## config.mk

```make
export PLATFORM = asap7
export DESIGN_NAME = karatsuba_mult_scheduler
export DESIGN_NICKNAME = d
export VERILOG_FILES = /design/src/rtl/karatsuba_mult_scheduler.sv
export SDC_FILE = /design/constraint.sdc
export NUM_CORES = 1
export LEC_CHECK = 0
export BUFFER_PORTS_ARGS = -buffer_cell BUFx4_ASAP7_75t_R
export CELL_PAD_IN_SITES_DETAIL_PLACEMENT = 1
export CELL_PAD_IN_SITES_GLOBAL_PLACEMENT = 2
export CORE_MARGIN = 0.75
export CORE_UTILIZATION = 41
export CORNER = TC
export DETAILED_ROUTE_END_ITERATION = 8
export GPL_TIMING_DRIVEN = 0
export PLACE_DENSITY = 0.9
export SYNTH_ARGS = -nofsm -noshare
export SYNTH_HDL_FRONTEND = slang
export SYNTH_SLANG_ARGS = --single-unit
export TNS_END_PERCENT = 100
```

## constraint.sdc

```tcl
# times in ps, capacitances in fF
create_clock -name clk -period 870 [get_ports clk]
set_clock_uncertainty 5 [all_clocks]
set_input_delay 87 -clock clk [delete_from_list [all_inputs] [get_ports clk]]
set_output_delay 87 -clock clk [all_outputs]
set_load 10 [all_outputs]
```

## src/rtl/karatsuba_mult_scheduler.sv

```systemverilog
// Sequencer for karatsuba_poly_mult_preprocessor: serial operand load, wait for the fixed
// multiplier latency, then serial product drain. Optional KPM_SCHED_PERF_EN adds job/stall counters.
//
// state | meaning
// IDLE  | single cycle after reset release
// LOAD  | accepting 2N operand words (A coefficients, then B coefficients)
// RUN   | multiplier in flight, counting down LAT cycles
// DRAIN | streaming 2N-1 product coefficients
module karatsuba_mult_scheduler #(
    parameter int N   = 8,
    parameter int D   = 16,
    parameter int PW  = 35,
    parameter int LAT = 4
) (
    input  logic                     clk,
    input  logic                     rst_n,
    input  logic                     clear,
    input  logic [D-1:0]             in_data,
    input  logic                     in_valid,
    output logic                     in_ready,
    output logic [D*N-1:0]           mult_a,
    output logic [D*N-1:0]           mult_b,
    output logic                     mult_start,
    input  logic [PW*(2*N-1)-1:0]    mult_p,
    output logic [PW-1:0]            out_data,
    output logic                     out_valid,
    input  logic                     out_ready,
    output logic                     out_last,
    output logic                     busy
`ifdef KPM_SCHED_PERF_EN
    ,
    output logic [15:0]              perf_jobs,
    output logic [15:0]              perf_stall
`endif
);

    localparam int NP = 2*N - 1;
    localparam int IW = $clog2(2*N);
    localparam int CW = $clog2(LAT + 1);

    typedef enum logic [1:0] {IDLE, LOAD, RUN, DRAIN} state_t;

    state_t         state, state_nxt;
    logic [IW-1:0]  load_idx, load_idx_nxt;
    logic [IW-1:0]  drain_idx, drain_idx_nxt;
    logic [CW-1:0]  cnt, cnt_nxt;
    logic           latch_p;
    logic           wr_en;

    logic [D-1:0]   op_a [N];
    logic [D-1:0]   op_b [N];
    logic [PW-1:0]  prod [NP];

    always_comb begin
        state_nxt     = state;
        load_idx_nxt  = load_idx;
        drain_idx_nxt = drain_idx;
        cnt_nxt       = cnt;
        latch_p       = 1'b0;
        wr_en         = 1'b0;
        if (clear) begin
            state_nxt     = LOAD;
            load_idx_nxt  = '0;
            drain_idx_nxt = '0;
            cnt_nxt       = '0;
        end else begin
            case (state)
                IDLE: state_nxt = LOAD;
                LOAD: begin
                    if (in_valid) begin
                        wr_en = 1'b1;
                        if (load_idx == IW'(2*N-1)) begin
                            state_nxt    = RUN;
                            load_idx_nxt = '0;
                            cnt_nxt      = CW'(LAT);
                        end else begin
                            load_idx_nxt = load_idx + IW'(1);
                        end
                    end
                end
                RUN: begin
                    cnt_nxt = cnt - CW'(1);
                    if (cnt == CW'(1)) begin
                        latch_p       = 1'b1;
                        state_nxt     = DRAIN;
                        drain_idx_nxt = '0;
                    end
                end
                DRAIN: begin
                    if (out_ready) begin
                        if (drain_idx == IW'(NP-1)) begin
                            state_nxt     = LOAD;
                            drain_idx_nxt = '0;
                        end else begin
                            drain_idx_nxt = drain_idx + IW'(1);
                        end
                    end
                end
                default: state_nxt = IDLE;
            endcase
        end
    end

    always_ff @(posedge clk or negedge rst_n) begin
        if (!rst_n) begin
            state     <= IDLE;
            load_idx  <= '0;
            drain_idx <= '0;
            cnt       <= '0;
            for (int i = 0; i < N; i++) begin
                op_a[i] <= '0;
                op_b[i] <= '0;
            end
            for (int k = 0; k < NP; k++) prod[k] <= '0;
        end else begin
            state     <= state_nxt;
            load_idx  <= load_idx_nxt;
            drain_idx <= drain_idx_nxt;
            cnt       <= cnt_nxt;
            // top index bit selects A (first N words) or B (second N words)
            if (wr_en) begin
                if (load_idx[IW-1]) op_b[load_idx[IW-2:0]] <= in_data;
                else                op_a[load_idx[IW-2:0]] <= in_data;
            end
            if (latch_p) begin
                for (int k = 0; k < NP; k++) prod[k] <= mult_p[PW*k +: PW];
            end
        end
    end

    always_comb begin
        for (int i = 0; i < N; i++) begin
            mult_a[D*i +: D] = op_a[i];
            mult_b[D*i +: D] = op_b[i];
        end
    end

    assign in_ready   = (state == LOAD);
    assign busy       = (state == RUN) || (state == DRAIN);
    assign mult_start = (state == RUN) && (cnt == CW'(LAT));
    assign out_valid  = (state == DRAIN);
    assign out_last   = (state == DRAIN) && (drain_idx == IW'(NP-1));
    assign out_data   = (state == DRAIN) ? prod[drain_idx] : '0;

`ifdef KPM_SCHED_PERF_EN
    always_ff @(posedge clk or negedge rst_n) begin
        if (!rst_n) begin
            perf_jobs  <= '0;
            perf_stall <= '0;
        end else begin
            if (out_last && out_ready) perf_jobs <= perf_jobs + 16'd1;
            if (out_valid && !out_ready && perf_stall != 16'hFFFF) perf_stall <= perf_stall + 16'd1;
        end
    end
`endif

endmodule

```

# After elaboration in Yosys (flattened, before gate mapping)
# Index checks and enable logic that the tools add are counted.
# classes
magnitude_cmp	3
n_reduce_logical	15
muxes	34
n_eq_ne	12
n_bitwise	3
add_sub_neg	3
# ops
op	count
$bwmux 128	2
$bmux 35 s4	1
$mux 35	3
$demux 16 s3	1
$mux 4	8
$mux 16	1
$mux 2	6
$mux 3	3
$ne 3x2->1 const B	3
$add 4x1->4 const B	2
$eq 4x4->1 const B	2
$pmux 2 s4	1
$pmux 4 s2	1
$mux 1	6
$ne 3x3->1 const B	2
$pmux 3 s2	1
$reduce_and 2->1	3
$reduce_and 3->1	2
$reduce_bool 3->1	2
$ge 5x5->1 const B	1
$not 4->5	1
$reduce_and 5->1	1
$eq 2x2->1 const B	2
$ge 4x4->1 const B	1
11 further kinds	14
# word_totals
reg_bits	794
inputBits	546
output_inout_bits	296
word_cells	105

# Depth between registers and ports, before layout
# Gate-level depths: netlist of run 1.
# depth
word_depth	6
depth_mapped	9
mapped_depth_nobuf	5

# Worst setup path before layout of run 1
# OpenSTA, ideal clock, no wires.
# synth_timing
kind	register to output
start	register drain_idx[0]
end	output out_data[0]
required_time_ps	778.0
slack_ps	472.6
stages_incl_launch_ff	8
arrival_ps	305.4
path_buffers	2
path_cell_list	DFFASRHQNx1 > INVx1 > BUFx2 > BUFx2 > NAND2x1 > OA211x2 > OR4x1 > AO21x1
# synth_via
elab_chain_cells	5
# synth_rtl
item	line_no	source
start: declaration	45	logic [IW-1:0] drain_idx, drain_idx_nxt;
start signal: assignment	118	drain_idx <= drain_idx_nxt;
$not 4->5 (implied by the code)	143	assign out_data = (state == DRAIN) ? prod[drain_idx] : '0;
$bmux 35 s4	143	
$mux 35 (implied by the code) (2 in series)	143	
$mux 35	143	
end: declaration	25	output logic [PW-1:0] out_data,
# Every way passes these cells. The select of a mux whose other input is x is not followed.

# Worst setup path after layout of run 1
# layout_timing
start	register drain_idx[0]
end	output out_data[15]
# The elaborated chain is that of the path after synthesis.

==> results.txt, run 1 <==
The setup path with the least slack is of type reg2out. After layout, the minimum clock period comes to just over 600 ps. In this run, synthesis produced a sequential element count of roughly 790. The number of inserted diodes came out at 0. The endpoint kind of the worst setup timing path is a primary output. The detailed router finished its first iteration with 1048 violations.

After detailed routing, the number of remaining DRC violations is 0. The share of flip-flops with an asynchronous set or reset is 100.0%. Once detail routing completed, the nets flagged for antenna violations numbered 0. The final reports fail on slew limit.

The number of hold-slack violations in the final timing report came out at 0. By count the netlist is led by 934 x AO21x1_ASAP7_75t_R, 794 x DFFASRHQNx1_ASAP7_75t_R, 794 x NOR2x1_ASAP7_75t_R, 385 x INVx1_ASAP7_75t_R, 158 x AND2x2_ASAP7_75t_R. In the post-synthesis netlist, the biggest area contributors are DFFASRHQNx1_ASAP7_75t_R 54%, AO21x1_ASAP7_75t_R 15%, NOR2x1_ASAP7_75t_R 13%.

The first global-routing pass estimated between 20000 and 30000 µm of wire. The cell count of the worst hold path is 2. The area of the mapped netlist is between 500 and 600 µm². The number of setup violations in the final report came out at 0. CTS built an H-tree with a depth of 2. The layout net count is between 6000 and 7000. The area inside the core boundary is ~0.0014 mm². In this run the critical register-to-register path is launched from drain_idx[0]. The count of synthesis-stage warnings from yosys came out at 1. The post-synthesis sequential area ratio came out at 54.18%.

Setup repair after global routing left no endpoint under its margin. TritonCTS built the clock tree. The worst hold path begins at mult_p[452]. Derived from the worst setup path, the maximum achievable clock frequency is around 1.7 GHz. The tool flagged a number of max-cap violations equal to 0. The share of the core filled with cells came out at 55.28%. The number of global-route vias before repair came out at approximately 43000. The initial standard-cell utilization of the core is around two fifths. At the placement stage, the worst setup path has a slack of 384.5 ps. The cell area reported after detailed placement is approximately 700 µm².

The most common cell in the synthesized netlist is AO21x1_ASAP7_75t_R. The total die area is 0.001468 mm². Clock tree synthesis inserted a total of 46 buffers.

The post-route netlist has 34.12% of its cells at a drive strength greater than 1. The unique cell type count in the Yosys netlist is 34. The number of standard cells after synthesis came out at approximately 3800. The critical-path maximum fanout came out at 10. After routing the design area is 746.4 µm².

The post-CTS setup-driven buffer insertion count is 0. The slack of the critical path came out at between 200 and 300 ps. The first-pass detailed-route iteration total is 4. The tightest slew margin relative to the limit is -14.41%. After legalization and detailed placement, the total HPWL measured around 15000 µm. The worst flop-to-flop path endpoint is drain_idx[3]. The congestion estimate from routability-driven global placement came to slightly above 0.6. Buffers placed on the I/O ports in this run total 840. Relative to the synthesized area, the layout overhead comes to 34.36%. After synthesis, the largest area contributor takes up 54.18% of total cell area. The leading register cell type out of synthesis is DFFASRHQNx1_ASAP7_75t_R.

The routed length per placed instance is between 3 and 4 µm. The total leakage power is just under 700 nW. The overall overflow remaining after global route came out at 0. The critical path data required time came out at between 700 and 800 ps. VDD sags by at most about 2.7 mV. The maximum clock path buffer count came out at 3. The worst-case hold path end point is prod[102]. For this design the ratio of total power to cell area is between 3000 and 4000 mW/mm². The clock insertion delay at the later pin of the skew report is ~100 ps. The run finished, with violations left. For this run, the total global-route usage over all layers was measured as roughly 16%. After clock tree synthesis, the clock-pin slew on the worst setup and hold paths is about 22 ps. The detailed-route vias per instance is around 7.4. The chip width is roughly 38 µm.

The final-layout fill cell count is ~9600. STA classifies the critical path startpoint as a flip-flop. The height of the die came out at between 30 and 40 µm.

For the worst setup path, the data arrival time is ~510 ps. The cell row count came out at between 100 and 150. The cell sitting at the root of the clock tree is a BUFx8_ASAP7_75t_R. At the pin with the least slew margin, the transition time is about 370 ps. The I/O pin count is 842. The dominant cell type by area after synthesis is DFFASRHQNx1_ASAP7_75t_R. The classification of the worst-slack hold path is in2reg.

Wires add up to about 20000 µm. The total power is approximately 2.5 mW. The count of cells along the worst register-to-register path came out at 6. The via count is ~47000.

The number of clock sinks is between 700 and 800. Across all register-to-register paths, the minimum setup slack is roughly 500 ps. The share of the clock period used by the worst path after layout is slightly below 70%. The synthesized area per cell came out at ~0.15 µm². The final count of pins violating max slew came out at 59. Entering global routing, the biggest net connects between 100 and 150 pins. After routing, the total negative slack on setup checks comes to 0 ps.
[state kept, by name, summed over array words and instances (netlist names)]
register / cells
cnt: 3
mult_b: 128
load_idx: 4
drain_idx: 4
prod: 525
state: 2
mult_a: 128
[worst max-delay path, cell delays in order, from the launching register on]
cell and delay, ps:
DFFASRHQNx1_ASAP7_75t_R 79, INVx1_ASAP7_75t_R 33, BUFx2_ASAP7_75t_R 49, BUFx2_ASAP7_75t_R 48, BUFx2_ASAP7_75t_R 45, AO21x1_ASAP7_75t_R 31, AOI211x1_ASAP7_75t_R 22, AO21x1_ASAP7_75t_R 42
BUFx4_ASAP7_75t_R 47
[worst max-delay path by stage]
stage	startpoint	end	depth (start not counted)
2_1_floorplan	drain_idx[0]	out_data[0]	7
3_3_place_gp	rst_n	prod[304]	1
3_5_place_dp	drain_idx[0]	out_data[1]	8
4_1_cts	drain_idx[0]	out_data[1]	8
5_1_grt	drain_idx[0]	out_data[4]	8
6_report	drain_idx[0]	out_data[15]	8
[repair_timing]
action                    4_1_cts  5_1_grt
hold endpoints to repair      576       14
gates resized for setup         0        0
hold buffers                  496       14
[through the flow]
step                      hold WS (ps)  instances
final                            4.668       6353
after global routing            0.2157       6353
after CTS                      0.02211       6339
after detailed placement         65.48       5757
after global placement           64.92       5749
after floorplan                  60.84       4568
[layer usage]
metal	vias up	part of all wire, %	GRT usage [%]	wire (µm)
M7	-	0.020	0	4
M4	585	15	6.870	3105
M2	26413	33	36.44	6725
M6	14	0.12	0	24
M3	4027	48	32.85	9781
M1	15830	-	-	-
M5	28	4.2	4.005	855
[cell families after synthesis]
| group | Yosys count | share of synthesized area (%) |
|---|---|---|
| AOI/OAI and AO/OA | 1140 | 19.61 |
| xor gates and xnor gates | 1 | 0.02887 |
| buffers and inverters | 664 | 7.509 |
| DFF | 794 | 54.18 |
| other | 1 | 0.007873 |
| and+or+nand+nor | 1175 | 18.67 |
[layout by cell type, fill, tap and decap left out, drive strengths merged]
cell type	count
BUF	1694
AO21	934
NOR2	794
DFFASRHQN	794
TIEHI	794
INV	412
AND2	160
NAND2	135
OA211	106
OR4	37
AO222	35
AND3	32
AOI211	25
OA21	23
AO32	10
OR3	8
AND5	4
OAI21	4
OR2	2
CKINVDC	2
NOR3	1
OAI22	1
AOI21	1
OR5	1
AO22	1
XNOR2	1
AND4	1
[final cells by class]
class | instances | area (µm²) | share of cell area (%)
sequential | 794 | 301.0 | 40.32
multi-input combinational | 2316 | 212.8 | 28.51
timing repair buffer | 1358 | 126.5 | 16.95
tie | 794 | 34.73 | 4.653
buffer | 276 | 24.68 | 3.307
inverter | 388 | 17.03 | 2.281
clock buffer | 60 | 17.00 | 2.278
tap | 341 | 9.944 | 1.332
clock inverter | 26 | 2.726 | 0.3653
[power by group]
part	internal (mW)	leakage, nW	switching [mW]
Clock	0.425	29.2	0.416
Sequential	0.994	161	0.0348
Combinational	0.240	484	0.368
Total	1.66	674	0.819
No activity file was read; power rests on OpenSTA's default activity.
==> run 2: changes to the inputs <==
Settings changed: CORE_UTILIZATION 41 to 38, PLACE_DENSITY 0.9 to 0.85.
Clock period 870 ps to 620 ps, I/O delays scaled along.
==> results.txt, run 2 (same netlist as run 1, synthesis figures left out) <==
Result of the run: finished with violations (unchanged). Violations in the final reports: slew limit (unchanged). The slowest stage cell on the critical path is DFFASRHQNx1_ASAP7_75t_R (unchanged). The final count of pins violating max slew is 103 (was 59). The type of element launching the critical path is a flip-flop (unchanged). The worst setup path category is reg2out (unchanged). The maximum clock path buffer count came to 3 (unchanged). The classification of the worst-slack hold path was in2reg (unchanged). The actual transition at the worst max-transition pin is 370.1 ps (was 366.1 ps).

The remaining antenna violation count after routing is 0 (unchanged). The maximum operating frequency is between 1.5 and 2 GHz. The clock-pin transition on the worst setup and hold timing paths is 21 ps (was 22 ps). The final cell area excluding filler cells came out at 788.8 µm² (was 746.4 µm²). The highest metal layer used by the detailed router is M6 (was M7). The critical-path maximum fanout came out at 10 (unchanged). The total leakage power came out at 713.3 nW (was 674.1 nW). The number of gates resized after CTS is 0 (unchanged). Cell chain of the critical path: INVx1 > BUFx2 > BUFx2 > NAND2x1 > OA211x2 > OR4x1 > AO21x1 > BUFx4 (was INVx1 > BUFx2 > BUFx2 > BUFx2 > AO21x1 > AOI211x1 > AO21x1 > BUFx4). The overall overflow remaining after global route was 0 (unchanged). The tightest slew margin relative to the limit is -15.67% (was -14.41%). The number of cells on the critical path is 8 (unchanged). The number of standard cells in the layout, taps in and fillers out is 6942 (was 6353).

The cell area reported after detailed placement is 689.4 µm² (was 689.5 µm²). The via count is 50141 (was 46897). The weighted congestion reported at the end of routability-driven placement is 0.6173 (was 0.6193). The TritonCTS clock tree is built (unchanged). The number of inserted diodes is 0 (unchanged). The global-route total usage across every layer was 16.14% (was 16.27%).

The signal arrival time at the worst endpoint came out at 509 ps (was 512 ps). The most used cell along the critical path is BUFx2_ASAP7_75t_R (unchanged). The total die area is 0.001579 mm² (was 0.001468 mm²). The worst setup timing slack at the placement stage is 151.4 ps (was 384.5 ps). The slack of the critical path is 44.18 ps (was 265.9 ps). The most common cell after layout, fill and taps aside was BUFx2_ASAP7_75t_R (was AO21x1_ASAP7_75t_R). The I/O pin count is 842 (unchanged). The post-CTS setup-driven buffer insertion count came out at 0 (unchanged).

The cell row count came to 141 (was 136). The maximum VDD drop came to 7.414 mV (was 2.728 mV). The register with the most flip-flops is prod (unchanged). Unrepaired setup endpoints after global routing: no (unchanged). The chip width came out at 39.74 µm (was 38.31 µm). The number of hold-slack violations in the final timing report came to 0 (unchanged).

The share of the core filled with cells is 54.27% (was 55.28%). The clock insertion delay at the later pin of the skew report is 104 ps (was 105 ps). The detailed-route DRC error count is 0 (unchanged). The CTS root buffer was BUFx8_ASAP7_75t_R (unchanged).

The routed length per placed instance is 3.144 µm (was 3.226 µm). The endpoint kind of the worst setup timing path was a primary output (unchanged). The proportion of layout cells with a drive suffix above 1 came to 39.88% (was 34.12%). The number of H-tree levels came out at 2 (unchanged).

The routed length on M3 was 10710 µm (was 9781 µm). The total power is 3.558 mW (was 2.479 mW). The number of flip-flops in the largest register is 525 (unchanged). The count of cells along the worst register-to-register path is 6 (unchanged).

The cell family with the largest share of critical-path delay is buffers and inverters (unchanged). The M2 routed wirelength after detailed routing is 7237 µm (was 6725 µm). The cell count of the worst hold path came out at 3 (was 2).

The first-pass GRT wire length came out at 30440 µm (was 28590 µm). Commonest cells after routing, fill and taps aside: 1229 x BUFx2_ASAP7_75t_R, 934 x AO21x1_ASAP7_75t_R, 839 x BUFx4_ASAP7_75t_R (was 934 x AO21x1_ASAP7_75t_R, 839 x BUFx4_ASAP7_75t_R, 794 x NOR2x1_ASAP7_75t_R, 794 x DFFASRHQNx1_ASAP7_75t_R, 794 x TIEHIx1_ASAP7_75t_R). The critical path data required time is 553 ps (was 778 ps). The final wirelength is 21830 µm (was 20500 µm). The worst path buffer plus inverter count was 4 (was 5). The initial standard-cell utilization of the core is 38.22% (was 41.14%). The number of global-route vias before repair was 45866 (was 42555). The minimum clock period is ~580 ps. The area inside the core boundary is 0.001453 mm² (was 0.001350 mm²). The first-pass detailed-route iteration total is 4 (unchanged). The detailed-route vias per instance is 7.223 (was 7.382).

The worst hold-check slack is 9.644 ps (was 4.668 ps). The post-detailed-placement half-perimeter wirelength came out at 15650 µm (was 15470 µm). The layout net count came out at 7100 (was 6520). The area added between synthesis and finish was 41.98% (was 34.36%). The final-layout fill cell count came out at 10519 (was 9623).

The final-layout setup total negative slack came out at 0 ps (unchanged). The number of clock sinks came out at 794 (unchanged). The largest net degree at the start of global routing came out at 131 (was 113).

The M4 wirelength from detailed routing was 2983 µm (was 3105 µm). The peak per-stage delay on the critical path came out at 81 ps (was 79 ps). The power density over the cells is 4510 mW/mm² (was 3321 mW/mm²).

The count of max-cap constraint violations is 0 (unchanged). The number of setup violations in the final report is 0 (unchanged). The share of the clock period used by the worst path after layout came out at about 93%. The number of placed instances, taps included came to 5768 (was 5757). The height of the die was 39.74 µm (was 38.31 µm).

The count of routing violations after the opening detailed-route iteration is 1247 (was 1048). The number of buffers added on ports came out at 840 (unchanged). The total clock buffers created by CTS came out at 46 (unchanged).
[run 2: layout make-up]
class	instances	area, µm²	area share (%)
Clock buffer	71	18.12	2.298
Tie cell	794	34.73	4.403
Multi-Input combinational cell	2316	212.8	26.98
Tap cell	353	10.29	1.305
Sequential cell	794	301.0	38.16
Clock inverter	12	1.662	0.2107
Timing Repair Buffer	1938	168.5	21.36
Inverter	388	17.03	2.159
Buffer	276	24.68	3.129
[run 2: repair_timing]
| item | in CTS | in global routing |
|---|---|---|
| hold buffers | 1091 | 0 |
| endpoints found under the setup margin | 0 | 0 |
| hold endpoints to repair | 837 | 0 |
[run 2: worst paths after layout]
check                             start      endpoint  slack [ps]
setup reg to reg           drain_idx[0]  drain_idx[3]         263
setup / recovery           drain_idx[0]   out_data[4]          44
hold reg to reg              mult_a[62]    mult_a[62]          65
hold / removal              in_data[11]    mult_a[11]          10
max in group asynchronous         rst_n     prod[299]         194
min in group asynchronous         rst_n    mult_a[60]          12
[run 2: metal layers]
metal  global-route usage, %  vias to the layer above
M3                     33.75                     4328
M5                     3.900                        6
M4                     5.827                      631
M1                         -                    16987
M6                         0                        0
M2                     35.65                    28189
M7                         0                        -
[run 2: worst min-delay path, cell delays in order]
cell and delay [ps]:
BUFx2_ASAP7_75t_R 15, BUFx4_ASAP7_75t_R 33, AO21x1_ASAP7_75t_R 26
[run 2: power breakdown]
part	leakage [nW]	switching [mW]	internal [mW]
combinational	523	0.536	0.382
sequential	161	0.0495	1.40
clock	29.4	0.574	0.619
